--- config.mk ---
export PLATFORM = ihp-sg13g2
export DESIGN_NAME = stopwatch_run_ctrl_flat
export DESIGN_NICKNAME = d
export VERILOG_FILES = /design/src/rtl/stopwatch_pkg.sv /design/src/rtl/stopwatch_run_ctrl_if.sv /design/src/rtl/btn_debounce.sv /design/src/rtl/stopwatch_run_ctrl.sv /design/src/flat_wrapper.sv
export SDC_FILE = /design/constraint.sdc
export NUM_CORES = 1
export LEC_CHECK = 0
export BUFFER_PORTS_ARGS = -buffer_cell sg13g2_buf_4
export CORE_MARGIN = 24
export CORE_UTILIZATION = 52
export DETAILED_ROUTE_END_ITERATION = 7
export GPL_TIMING_DRIVEN = 0
export PLACE_DENSITY_LB_ADDON = 0.12
export SYNTH_ARGS = -nofsm -noshare
export SYNTH_HDL_FRONTEND = slang
export SYNTH_HIERARCHICAL = 1
export SYNTH_SLANG_ARGS = --single-unit
--- constraint.sdc ---
create_clock -name clk -period 1.1 [get_ports clk]
set_input_delay 0.33 -clock clk [delete_from_list [all_inputs] [get_ports clk]]
set_output_delay 0.33 -clock clk [all_outputs]
set_load 0.01 [all_outputs]
--- src/rtl/stopwatch_pkg.sv ---
// Shared types and constants for the stopwatch run/pause/lap/clear controller.
package stopwatch_pkg;

  typedef enum logic [1:0] {
    ST_IDLE  = 2'd0,
    ST_RUN   = 2'd1,
    ST_PAUSE = 2'd2,
    ST_LAP   = 2'd3
  } sw_state_e;

  localparam int unsigned SW_MAX_COUNT = 5999;
  localparam logic [3:0]  LAP_NUM_MAX  = 4'd15;

endpackage

--- src/rtl/stopwatch_run_ctrl_if.sv ---
// Button, count and control signals between the board/core side and the run controller.
interface stopwatch_run_ctrl_if #(
  parameter int unsigned COUNT_W = 14
);
  logic               btn_run;
  logic               btn_lap;
  logic               btn_clear;
  logic [COUNT_W-1:0] sw_count;
  logic               run_stop;
  logic               clear;
  logic [COUNT_W-1:0] disp_count;
  logic               lap_active;
  logic [3:0]         lap_num;
  logic [1:0]         state;

  modport master (
    output btn_run, btn_lap, btn_clear, sw_count,
    input  run_stop, clear, disp_count, lap_active, lap_num, state
  );

  modport slave (
    input  btn_run, btn_lap, btn_clear, sw_count,
    output run_stop, clear, disp_count, lap_active, lap_num, state
  );
endinterface

--- src/rtl/btn_debounce.sv ---
// Raw button -> 2-FF sync -> optional debounce -> one-cycle rising-edge pulse.
// Debounce counter is built only when STOPWATCH_CTRL_DEBOUNCE_EN is defined.
module btn_debounce #(
  parameter int unsigned DEBOUNCE_CYCLES = 1_000_000
) (
  input  logic clk,
  input  logic reset,
  input  logic btn,
  output logic pulse
);
  logic sync1, sync2;
  logic lvl, lvl_d;

  always_ff @(posedge clk or posedge reset) begin
    if (reset) begin
      sync1 <= 1'b0;
      sync2 <= 1'b0;
    end else begin
      sync1 <= btn;
      sync2 <= sync1;
    end
  end

`ifdef STOPWATCH_CTRL_DEBOUNCE_EN
  localparam int unsigned CNT_W = $clog2(DEBOUNCE_CYCLES + 1);
  logic [CNT_W-1:0] cnt;

  // Count consecutive clocks where the synchronized level disagrees; any agreement restarts.
  always_ff @(posedge clk or posedge reset) begin
    if (reset) begin
      cnt <= '0;
      lvl <= 1'b0;
    end else if (sync2 == lvl) begin
      cnt <= '0;
    end else if (cnt == CNT_W'(DEBOUNCE_CYCLES - 1)) begin
      cnt <= '0;
      lvl <= sync2;
    end else begin
      cnt <= cnt + 1'b1;
    end
  end
`else
  assign lvl = sync2;
  if (DEBOUNCE_CYCLES == 0) begin : g_no_counter
  end
`endif

  always_ff @(posedge clk or posedge reset) begin
    if (reset) lvl_d <= 1'b0;
    else       lvl_d <= lvl;
  end

  assign pulse = lvl & ~lvl_d;
endmodule

--- src/rtl/stopwatch_run_ctrl.sv ---
// Run/pause/lap/clear FSM for the stopwatch core, with lap-freeze display path.
// Debounce is enabled by defining STOPWATCH_CTRL_DEBOUNCE_EN.
module stopwatch_run_ctrl
  import stopwatch_pkg::*;
#(
  parameter int unsigned DEBOUNCE_CYCLES = 1_000_000,
  parameter int unsigned COUNT_W         = 14
) (
  input  logic                 clk,
  input  logic                 reset,
  stopwatch_run_ctrl_if.slave  bus
);
  logic p_run, p_lap, p_clr;

  btn_debounce #(.DEBOUNCE_CYCLES(DEBOUNCE_CYCLES)) u_run (
    .clk(clk), .reset(reset), .btn(bus.btn_run), .pulse(p_run)
  );
  btn_debounce #(.DEBOUNCE_CYCLES(DEBOUNCE_CYCLES)) u_lap (
    .clk(clk), .reset(reset), .btn(bus.btn_lap), .pulse(p_lap)
  );
  btn_debounce #(.DEBOUNCE_CYCLES(DEBOUNCE_CYCLES)) u_clr (
    .clk(clk), .reset(reset), .btn(bus.btn_clear), .pulse(p_clr)
  );

  sw_state_e          state_q, state_n;
  logic               run_stop_q, lap_active_q, clear_q, clear_n;
  logic [COUNT_W-1:0] lap_value_q;
  logic [3:0]         lap_num_q;
  logic               capture, zero_laps;

  // Priority clear > run > lap, evaluated only among pulses legal in each state.
  always_comb begin
    state_n   = state_q;
    clear_n   = 1'b0;
    capture   = 1'b0;
    zero_laps = 1'b0;
    unique case (state_q)
      ST_IDLE: begin
        if (p_clr) begin
          clear_n   = 1'b1;
          zero_laps = 1'b1;
        end else if (p_run) begin
          state_n = ST_RUN;
        end
      end
      ST_RUN: begin
        if (p_run) begin
          state_n = ST_PAUSE;
        end else if (p_lap) begin
          state_n = ST_LAP;
          capture = 1'b1;
        end
      end
      ST_LAP: begin
        if (p_run)      state_n = ST_PAUSE;
        else if (p_lap) state_n = ST_RUN;
      end
      ST_PAUSE: begin
        if (p_clr) begin
          state_n   = ST_IDLE;
          clear_n   = 1'b1;
          zero_laps = 1'b1;
        end else if (p_run) begin
          state_n = ST_RUN;
        end
      end
      default: state_n = ST_IDLE;
    endcase
  end

  always_ff @(posedge clk or posedge reset) begin
    if (reset) begin
      state_q      <= ST_IDLE;
      run_stop_q   <= 1'b0;
      lap_active_q <= 1'b0;
      clear_q      <= 1'b0;
      lap_value_q  <= '0;
      lap_num_q    <= '0;
    end else begin
      state_q      <= state_n;
      run_stop_q   <= (state_n == ST_RUN) || (state_n == ST_LAP);
      lap_active_q <= (state_n == ST_LAP);
      clear_q      <= clear_n;
      if (zero_laps) begin
        lap_value_q <= '0;
        lap_num_q   <= '0;
      end else if (capture) begin
        lap_value_q <= bus.sw_count;
        if (lap_num_q != LAP_NUM_MAX) lap_num_q <= lap_num_q + 4'd1;
      end
    end
  end

  assign bus.run_stop   = run_stop_q;
  assign bus.clear      = clear_q;
  assign bus.lap_active = lap_active_q;
  assign bus.lap_num    = lap_num_q;
  assign bus.state      = state_q;
  assign bus.disp_count = lap_active_q ? lap_value_q : bus.sw_count;
endmodule

--- src/flat_wrapper.sv ---
// flat-port wrapper written by rule: the top's interface ports become plain ports
module stopwatch_run_ctrl_flat import stopwatch_pkg::*;
#(
  parameter int unsigned DEBOUNCE_CYCLES = 1_000_000,
  parameter int unsigned COUNT_W         = 14
)
  (clk, reset, bus_btn_run, bus_btn_lap, bus_btn_clear, bus_sw_count, bus_run_stop, bus_clear, bus_disp_count, bus_lap_active, bus_lap_num, bus_state);
  stopwatch_run_ctrl_if #(.COUNT_W(COUNT_W)) bus_i ();
  input  logic clk;
  input  logic reset;
  input wire logic [$bits(bus_i.btn_run)-1:0] bus_btn_run;
  input wire logic [$bits(bus_i.btn_lap)-1:0] bus_btn_lap;
  input wire logic [$bits(bus_i.btn_clear)-1:0] bus_btn_clear;
  input wire logic [$bits(bus_i.sw_count)-1:0] bus_sw_count;
  output wire logic [$bits(bus_i.run_stop)-1:0] bus_run_stop;
  output wire logic [$bits(bus_i.clear)-1:0] bus_clear;
  output wire logic [$bits(bus_i.disp_count)-1:0] bus_disp_count;
  output wire logic [$bits(bus_i.lap_active)-1:0] bus_lap_active;
  output wire logic [$bits(bus_i.lap_num)-1:0] bus_lap_num;
  output wire logic [$bits(bus_i.state)-1:0] bus_state;
  assign bus_i.btn_run = bus_btn_run;
  assign bus_i.btn_lap = bus_btn_lap;
  assign bus_i.btn_clear = bus_btn_clear;
  assign bus_i.sw_count = bus_sw_count;
  assign bus_run_stop = bus_i.run_stop;
  assign bus_clear = bus_i.clear;
  assign bus_disp_count = bus_i.disp_count;
  assign bus_lap_active = bus_i.lap_active;
  assign bus_lap_num = bus_i.lap_num;
  assign bus_state = bus_i.state;
  stopwatch_run_ctrl #(.DEBOUNCE_CYCLES(DEBOUNCE_CYCLES), .COUNT_W(COUNT_W)) u_core (.clk(clk), .reset(reset), .bus(bus_i));
endmodule
==> summary.txt, run 1 <==
Placement
  – I/O Buffers: 41
  – DP Wirelength: 4.19 mm
  – DP Area: 3290 um2
  – RD Place Congestion: 0.509
  – DP Worst Slack: -216 ps

Clock tree
  – CTS clk-pin slew, worst paths: 40 ps
  – CTS tree: done
  – Root Buffer: buf_4
  – Skew-Pair Late Insertion Delay: 210 ps
  – Total CTS buffers: 9
  – CTS Sinks: 31
  – CTS max path bufs: 2
  – CTS H-tree lvls: 3

GRT
  – Largest net degree at the start of global routing: 9
  – GRT Overall Usage: 5.51%
  – GRT Metal2 Usage: 14.6%
  – First-pass GRT wire length: 8.43 mm
  – Vias in the first global route: 1,277
  – Busiest grt layer: Metal2
  – Global route overflow: 0
  – Metal4 Use GR: 0.168%
  – GR Layer Usage Metal3: 8.09%
  – Initial antenna violation count: 0

Timing
  – Final setup fails: 14
  – Worst-Margin Slew: 237 ps
  – Fmax: 851 MHz
  – Slew HR: 90.5%
  – PnR worst setup slack: -75.2 ps
  – Layout Skew: 6.26 ps
  – Setup TNS: -797 ps
  – Unrepaired setup endpoints after global routing: true
  – Crit path time final: 1180 ps
  – Slew Viols, Final: 0
  – Final Cycle Share: 107%
  – Hold violation count in the final report: 0
  – Worst hold slack: 197 ps
  – Pins over their fanout limit: 0

Die
  – CORE AREA: 4800 um2
  – TAP cells: 0
  – Initial Util: 54.5%
  – Die W: 119 um
  – Die H: 119 um
  – Die Area: 14,200 um2
  – Row cnt: 18
  – IO Count: 42

Layout
  – Design Area, Final: 3690 um2
  – Layout cell share with drive strength beyond 1: 38.1%
  – Diode count: 0
  – # nets final: 222
  – Area Growth Syn to Fin: 41.0%

Worst setup path
  – CP max stage cell: dfrbpq_2
  – FF-to-FF path depth: 7
  – Crit path to: bus_disp_count[13]
  – Cell Chain, Critical Path: buf_1 > buf_8 > mux2_1 > buf_4
  – Max incr delay on CP: 220 ps
  – Worst EP arrival: 850 ps
  – CP Launch Point: u_core/bus.lap_active
  – Reg-to-Reg End: u_core/lap_value_q[6]
  – Levels on crit path: 4
  – Worst setup path category: reg2out
  – Top delay family on crit path: buffers and inverters
  – WP data required: 770 ps
  – Reg-to-Reg Start: u_core/u_lap/lvl
  – Worst Path Buf+Inv: 3
  – R2R setup slack: 60 ps
  – Setup crit start kind: register
  – Critical path fanouts, max: 4
  – Setup crit end kind: output pin

Detailed routing
  – ANT nets after route: 0
  – Routed wire per std cell: 26.8 um
  – Via count: 1,224
  – Post-Route WL: 5.41 mm
  – Drt via density: 6.06
  – DRT iter0 DRCs: 98
  – Drt first pass iters: 4
  – DRC violations left: 0

Logic synthesis
  – Syn_nets: 154
  – Yosys reg bits: 31
  – Synthesized area per cell: 19.4 um2
  – Register area share after synthesis: 58.0%
  – Cell Area, Synth: 2620 um2
  – Unique masters post-synth: 20
  – Ys Warns: 7
  – Cells after Synth: 135

Power
  – Max rail drop VDD: 10.7 mV
  – PnR Total Power: 0.00294 W
  – P per Cell Area: 797 nW/um2
  – Lkg Pwr: 104 nW

Hold path
  – Hold crit path type: reg2reg

Run status
  – Status: finished, violations left
  – Violated checks: negative setup slack

Run
  – Max-capacitance violation count: 0
[metal layers]
metal   routed length [um]  vias up
Metal1                   -      630
Metal3                2220       32
Metal5                   0        -
Metal2                3020      562
Metal4                 163        0
[worst min path at each step]
stage	depth (start not counted)	endpoint	slack [ps]	from
after floorplan	0	u_core/u_clr/lvl	180	u_core/u_clr/sync1
after global placement	0	u_core/u_lap/lvl	190	u_core/u_lap/sync1
after detailed placement	0	u_core/u_clr/lvl	190	u_core/u_clr/sync1
after CTS	0	u_core/u_clr/lvl	200	u_core/u_clr/sync1
after global routing	1	u_core/u_clr/sync1	180	bus_btn_clear
final	0	u_core/u_clr/lvl	200	u_core/u_clr/sync1
[cell families (layout without fill, tap and decap cells)]
logic type             count (synthesis)  in the layout  synth area share (%)
multiplexers                          14             14                  9.70
buffers and inverters                 16             83                  5.75
flip-flops                            31             31                  58.0
AO/OA/AOI/OAI                         27             27                  9.77
AND/OR/NAND/NOR                       47             47                  16.8
[through the flow]
stage / util [%] / instances
after detailed placement: 68.6 / 187
final: 76.9 / 202
after global placement: 66.9 / 176
after global routing: 76.9 / 202
after floorplan: - / 135
after CTS: 75.4 / 202
[cell type report]
type	instances	area (um2)
Clock inverter	1	5.44
Inverter	7	38.1
Buffer	8	169
Fill cell	199	1110
Clock buffer	9	131
Sequential cell	31	1520
Timing Repair Buffer	58	876
Multi-Input combinational cell	88	949
[state kept, by name, indices dropped and copies added (netlist names)]
name                   cells
u_core/lap_value_q        14
u_core/bus.lap_num         4
u_core/bus.clear           1
u_core/u_lap/sync1         1
u_core/u_run/lvl           1
u_core/u_run/lvl_d         1
u_core/bus.state           2
u_core/u_clr/sync1         1
u_core/bus.lap_active      1
u_core/u_clr/lvl_d         1
u_core/u_lap/lvl_d         1
u_core/u_clr/lvl           1
u_core/u_lap/lvl           1
u_core/u_run/sync1         1
[where the power goes]
group | internal (W) | switching, W | total, W
sequential | 0.00171 | 0.0000641 | 0.00177
clock | 0.000301 | 0.000252 | 0.000553
combinational | 0.000378 | 0.000237 | 0.000615
[timing repair]
| item | in CTS | in global routing |
|---|---|---|
| setup endpoints to repair | 24 | 24 |
| setup buffers | 5 | 1 |
| gates resized for setup | 21 | 11 |
| pin swaps | 0 | 2 |
| hold buffers | 0 | 0 |
[layout by cell type (no fill, tap or decap), drive strengths merged]
cell type / count
nor3: 3
nor2: 1
mux2: 14
nand4: 1
inv: 8
a21oi: 7
nand3: 16
buf: 75
nor2b: 6
nand2: 14
o21ai: 18
nand2b: 5
and4: 1
dfrbpq: 31
a221oi: 2
[synthesized netlist by cell type (all sizes together)]
cell	n	share of area, %
a21oi	7	2.4
a221oi	2	1.1
and4	1	0.55
buf	9	4.3
dfrbpq	31	58
inv	7	1.5
mux2	14	9.7
nand2	14	3.9
nand2b	5	2.1
nand3	16	5.5
nand4	1	0.42
nor2	1	0.42
nor2b	6	2.8
nor3	3	1.0
o21ai	18	6.2
[worst reg2reg max path: stages (launching register included)]
cell and delay (ps):
dfrbpq_1 180, nor2b_2 100, buf_2 90, nand2b_2 100, nor2_2 110, buf_4 120
buf_2 130, o21ai_1 90
(Power assumes the default switching activity.)
==> inputs of run 2 (changes only) <==
--- a/config.mk
+++ b/config.mk
@@ -6,11 +6,12 @@
 export NUM_CORES = 1
 export LEC_CHECK = 0
 export BUFFER_PORTS_ARGS = -buffer_cell sg13g2_buf_4
-export CORE_MARGIN = 24
+export CORE_MARGIN = 20
 export CORE_UTILIZATION = 52
 export DETAILED_ROUTE_END_ITERATION = 7
 export GPL_TIMING_DRIVEN = 0
 export PLACE_DENSITY_LB_ADDON = 0.12
+export SLEW_MARGIN = 20
 export SYNTH_ARGS = -nofsm -noshare
 export SYNTH_HDL_FRONTEND = slang
 export SYNTH_HIERARCHICAL = 1
==> run 2 against run 1 <==
The run still ends with negative setup slack unresolved. Count of clock-buffer cells in the layout stayed put. Final area is 0.15% higher. Highest routed layer unchanged. Via count is 2.7% higher. Setup slack worse by 2.8 ps. Die area is 13% lower. Non-clock buffer count is 1 higher. Global-route usage is 1.2 points higher. Critical endpoint unchanged. Critical path type unchanged. First-iteration DRC count is 50% lower. Final cell count is 0.50% higher. Combinational power is 1% higher.
==> summary.txt, run 2 (synthesis results as in run 1) <==
Worst setup path
  – Worst setup path category: reg2out
  – Setup crit end kind: output pin
  – Reg-to-Reg End: u_core/lap_value_q[1]
  – WP data required: 770 ps
  – Setup crit start kind: register
  – Worst EP arrival: 850 ps
  – Max incr delay on CP: 220 ps
  – Cell Chain, Critical Path: buf_1 > buf_8 > mux2_1 > buf_4
  – Reg-to-Reg Start: u_core/bus.state[0]
  – CP max stage cell: dfrbpq_2
  – Critical path fanouts, max: 4
  – R2R setup slack: 40 ps
  – FF-to-FF path depth: 6

Timing
  – PnR worst setup slack: -77.9 ps
  – Worst hold slack: 194 ps
  – Crit path time final: 1180 ps
  – Slew HR: 89.7%
  – Layout Skew: 3.65 ps
  – Hold violation count in the final report: 0
  – Pins over their fanout limit: 0
  – Final Cycle Share: 107%
  – Final setup fails: 14
  – Worst-Margin Slew: 259 ps
  – Fmax: 849 MHz
  – Slew Viols, Final: 0
  – Unrepaired setup endpoints after global routing: true
  – Setup TNS: -898 ps

GRT
  – GRT Overall Usage: 6.72%
  – First-pass GRT wire length: 8.88 mm
  – Initial antenna violation count: 0
  – Vias in the first global route: 1,287
  – Global route overflow: 0
  – Largest net degree at the start of global routing: 9

Detailed routing
  – Drt via density: 6.19
  – Uppermost layer routed: Metal4
  – DRT iter0 DRCs: 49
  – DRC violations left: 0
  – Drt first pass iters: 4
  – Via count: 1,257
  – DRT Metal2 WL: 3.28 mm
  – Routed wire per std cell: 28.3 um
  – ANT nets after route: 0
  – Post-Route WL: 5.74 mm
  – Metal3 WL: 2.29 mm
  – DR WL Metal4: 171 um

Die
  – TAP cells: 0
  – IO Count: 42
  – Row cnt: 18
  – Initial Util: 54.5%
  – Die W: 111 um
  – Die Area: 12,300 um2
  – Die H: 111 um
  – CORE AREA: 4800 um2

Layout
  – Area Growth Syn to Fin: 41.2%
  – Max reg flops: 14
  – Most flops, register: u_core/lap_value_q
  – Layout cell share with drive strength beyond 1: 37.4%
  – Diode count: 0
  – # nets final: 223
  – Commonest non-fill, non-tap cell in the layout: buf_4
  – Filler cells: 197
  – Most frequent cells in the layout: buf_4, dfrbpq_1, o21ai_1

Hold path
  – Hold crit path type: reg2reg
  – Hold Crit Endpoint: u_core/u_lap/lvl
  – Hold path depth: 0
  – Min-delay src: u_core/u_lap/sync1

Clock tree
  – CTS clk-pin slew, worst paths: 40 ps
  – Root Buffer: buf_4
  – CTS H-tree lvls: 3
  – CTS max path bufs: 2
  – CTS Sinks: 31
  – CTS tree: done
  – Total CTS buffers: 9
  – Skew-Pair Late Insertion Delay: 210 ps

Run status
  – Status: finished, violations left
  – Violated checks: negative setup slack

Power
  – Max rail drop VDD: 4.78 mV
  – P per Cell Area: 802 nW/um2
  – Lkg Pwr: 104 nW

Placement
  – DP Worst Slack: -237 ps
  – RD Place Congestion: 0.507
  – DP Wirelength: 4.10 mm
  – I/O Buffers: 41

Run
  – Max-capacitance violation count: 0
## run 2: cell types whose count changed in the layout (fill, tap and decap cells not counted), sizes merged
| cell | before | now |
|---|---|---|
| buf | 75 | 76 |
## run 2: timing repair
action	4_1_cts	5_1_grt
hold buffers	0	0
gates cloned	0	0
setup endpoints to repair	28	25
gates resized for setup	22	10
setup buffers	3	3
pin swaps	0	3
## run 2: cell type report
class	instances	area, um2	area share, %
Clock inverter	1	5.44	0.147
Sequential cell	31	1520	41.2
Timing Repair Buffer	59	896	24.3
Clock buffer	9	131	3.53
Inverter	7	38.1	1.03
Buffer	8	154	4.17
Multi-Input combinational cell	88	949	25.7
## run 2: worst max path at each step
stage | from | end | slack [ps]
2_1_floorplan | u_core/bus.lap_active | bus_disp_count[10] | 120
3_3_place_gp | reset | u_core/lap_value_q[2] | -60
3_5_place_dp | u_core/bus.state[0] | u_core/lap_value_q[11] | -240
4_1_cts | u_core/bus.lap_active | bus_disp_count[3] | -100
5_1_grt | u_core/bus.lap_active | bus_disp_count[13] | -120
6_report | u_core/bus.lap_active | bus_disp_count[13] | -80
## run 2: metrics by stage
stage          area [um2]  std cells  util, %  power, W
6_report             3700        203     77.0   0.00296
3_3_place_gp         3210        176     66.9   0.00226
3_5_place_dp         3300        188     68.7   0.00230
4_1_cts              3600        201     75.0   0.00293
2_1_floorplan        2620        135        -   0.00204
5_1_grt              3700        203     77.0   0.00307
## run 2: power by group
part	total [W]	switching (W)	internal (W)
logic	0.000621	0.000245	0.000376
registers	0.00178	0.0000725	0.00171
clock network	0.000561	0.000259	0.000301
total	0.00296	0.000577	0.00239
## run 2: critical path, delay by kind of cell (launching register included)
kind     cells  cell delay [ps]
mux          1              160
buf+inv      3              260
flops        1              220
## run 2: layer usage
metal | track usage [%] | vias to the layer above
Metal5 | 0 | -
Metal4 | 0.158 | 0
Metal3 | 9.27 | 34
Metal2 | 18.8 | 591
Metal1 | - | 632
==> inputs of run 3 (changes only) <==
--- a/config.mk
+++ b/config.mk
@@ -5,6 +5,7 @@
 export SDC_FILE = /design/constraint.sdc
 export NUM_CORES = 1
 export LEC_CHECK = 0
+export ABC_AREA = 1
 export BUFFER_PORTS_ARGS = -buffer_cell sg13g2_buf_4
 export CORE_MARGIN = 20
 export CORE_UTILIZATION = 52
==> run 3 against run 2 <==
The flow still finishes with violations (negative setup slack). Area after synthesis rose by 1.5%. Final cell count increased by 17%. Count of clock-buffer cells in the layout is the same. Worst hold slack better by 2.3 ps. Critical path depth rose by 1. Via count is 5.4% higher. Final area grew 0.54%. Power up 21%. Clock power about the same. Sequential share of layout area is 0.27 points lower. Non-clock buffer count fell by 1. Critical path type unchanged.
==> summary.txt, run 3 <==
Worst setup path
  – Setup crit end kind: output pin
  – Setup crit start kind: register
  – Worst EP arrival: 880 ps
  – Critical path fanouts, max: 8
  – Cell Chain, Critical Path: buf_8 > buf_16 > buf_16 > o21ai_1 > buf_4
  – CP max stage cell: dfrbpq_2
  – Cell repeated most along the worst path: buf_16
  – Top delay family on crit path: buffers and inverters
  – Max incr delay on CP: 190 ps
  – Levels on crit path: 5
  – Worst setup path category: reg2out
  – WP data required: 770 ps
  – FF-to-FF path depth: 10
  – Worst Path Buf+Inv: 4

Timing
  – Final Cycle Share: 110%
  – Layout Skew: 5.43 ps
  – Slew Viols, Final: 0
  – PnR worst setup slack: -106 ps
  – Pins over their fanout limit: 0
  – Unrepaired setup endpoints after global routing: true
  – Worst-Margin Slew: 234 ps
  – Worst hold slack: 196 ps
  – Fmax: 829 MHz
  – Slew HR: 90.6%
  – Final setup fails: 14
  – Hold violation count in the final report: 0
  – Crit path time final: 1210 ps

Layout
  – Commonest non-fill, non-tap cell in the layout: buf_4
  – Layout cell share with drive strength beyond 1: 38.7%
  – Design Area, Final: 3720 um2
  – # nets final: 258
  – Filler cells: 207
  – Area Growth Syn to Fin: 39.9%
  – Diode count: 0
  – Most frequent cells in the layout: buf_4, dfrbpq_1, nand2_1
  – Most flops, register: u_core/lap_value_q
  – Max reg flops: 14

Placement
  – DP Area: 3320 um2
  – I/O Buffers: 41
  – DP Wirelength: 4.32 mm
  – RD Place Congestion: 0.499

Detailed routing
  – DR WL Metal4: 86 um
  – Post-Route WL: 5.58 mm
  – Routed wire per std cell: 23.5 um
  – DRC violations left: 0
  – DRT iter0 DRCs: 49
  – ANT nets after route: 0
  – DRT Metal2 WL: 3.28 mm
  – Uppermost layer routed: Metal4
  – Drt first pass iters: 4
  – Metal3 WL: 2.22 mm
  – Drt via density: 5.57
  – Via count: 1,325

Die
  – Die W: 111 um
  – Row cnt: 18
  – Die Area: 12,400 um2
  – TAP cells: 0
  – IO Count: 42
  – CORE AREA: 4830 um2
  – Initial Util: 55.0%
  – Die H: 111 um

GRT
  – Global route overflow: 0
  – Largest net degree at the start of global routing: 9
  – Initial antenna violation count: 0
  – GRT Overall Usage: 6.57%
  – Vias in the first global route: 1,325
  – First-pass GRT wire length: 8.74 mm

Logic synthesis
  – Unique masters post-synth: 19
  – Syn_nets: 187
  – Ys Warns: 7
  – Register area share after synthesis: 57.2%
  – Synth area leader: dfrbpq_1
  – Synthesized area per cell: 15.8 um2
  – Post-synth top cells: nand2_1, dfrbpq_1, o21ai_1, inv_1, nand2_2
  – Top post-synthesis cells by area: dfrbpq_1, o21ai_1, nand2_1
  – Primary FF master, synth: dfrbpq_1
  – Post-synth top area share: 57.2%
  – Cells after Synth: 168
  – Cell Area, Synth: 2660 um2
  – Yosys reg bits: 31
  – Top-count cell post-synth: nand2_1

Clock tree
  – Skew-Pair Late Insertion Delay: 220 ps
  – CTS clk-pin slew, worst paths: 40 ps
  – Total CTS buffers: 9
  – CTS max path bufs: 2
  – CTS Sinks: 31
  – CTS H-tree lvls: 3
  – CTS tree: done
  – CTS Hold Bufs: 0
  – Root Buffer: buf_4

Run
  – Max-capacitance violation count: 0

Power
  – P per Cell Area: 965 nW/um2
  – Lkg Pwr: 103 nW
  – Max rail drop VDD: 10.1 mV

Run status
  – Status: finished, violations left
  – Violated checks: negative setup slack

Hold path
  – Hold crit path type: reg2reg
  – Hold path depth: 0
-- run 3: cell type report --
class | instances | area, um2 | share of cell area [%]
flip-flops and latches | 31 | 1520 | 40.9
inverters | 28 | 169 | 4.54
clock inverters | 1 | 5.44 | 0.146
multi-input cells | 103 | 925 | 24.9
repair buffers | 61 | 851 | 22.9
plain buffers | 5 | 114 | 3.08
clock buffers | 9 | 131 | 3.52
-- run 3: worst reg2reg max path, stage by stage, from the launching register on --
cell      delay, ps
dfrbpq_1        190
inv_2            30
nor2_2           70
inv_1            40
nor2_1           80
nand2_2          70
buf_1            90
nand2_2          70
nand2_2          80
nand2_1          50
nand2_1          70
-- run 3: per-stage QoR --
step	setup WS (ps)	util, %	cells	total power [W]	TNS, ps
floorplan	194	-	168	0.00240	0
global placement	-53.2	67.3	209	0.00277	-1100
detailed placement	-242	68.6	218	0.00284	-2720
CTS	-114	75.3	231	0.00357	-1100
global route	-169	76.9	238	0.00375	-1780
finish	-106	76.9	238	0.00359	-965
-- run 3: layer usage --
layer   GRT usage [%]  up-vias
Metal5              0        -
Metal2           18.6      609
Metal4              0        0
Metal1              -      689
Metal3           9.02       27
-- run 3: worst paths after layout --
| check | slack [ps] | to | from |
|---|---|---|---|
| worst min register to register | 200 | u_core/u_clr/lvl | u_core/u_clr/sync1 |
| worst max register to register | 110 | u_core/bus.lap_num[2] | u_core/u_lap/lvl |
| max in group asynchronous | 330 | u_core/bus.clear | reset |
| worst min-delay path | 200 | u_core/u_clr/lvl | u_core/u_clr/sync1 |
| worst max-delay path | -110 | bus_disp_count[9] | u_core/bus.lap_active |
| min in group asynchronous | 370 | u_core/u_clr/lvl_d | reset |
-- run 3: kinds of logic (layout without fill, tap and decap cells) --
| family | Yosys count | count (layout) | share of synthesized area [%] |
|---|---|---|---|
| simple gates | 70 | 70 | 22.5 |
| flops | 31 | 31 | 57.2 |
| buf+inv | 34 | 104 | 9.08 |
| compound gates | 33 | 33 | 11.3 |
-- run 3: power breakdown --
group,switching [W],internal (W)
clock network,0.000262,0.000301
logic,0.000449,0.000568
registers,0.000142,0.00186
-- run 3: repair_timing --
item                                    4_1_cts  5_1_grt
resized for setup                            20        6
pin swaps                                    11        3
endpoints found under the setup margin       22       23
setup buffers                                 4        8
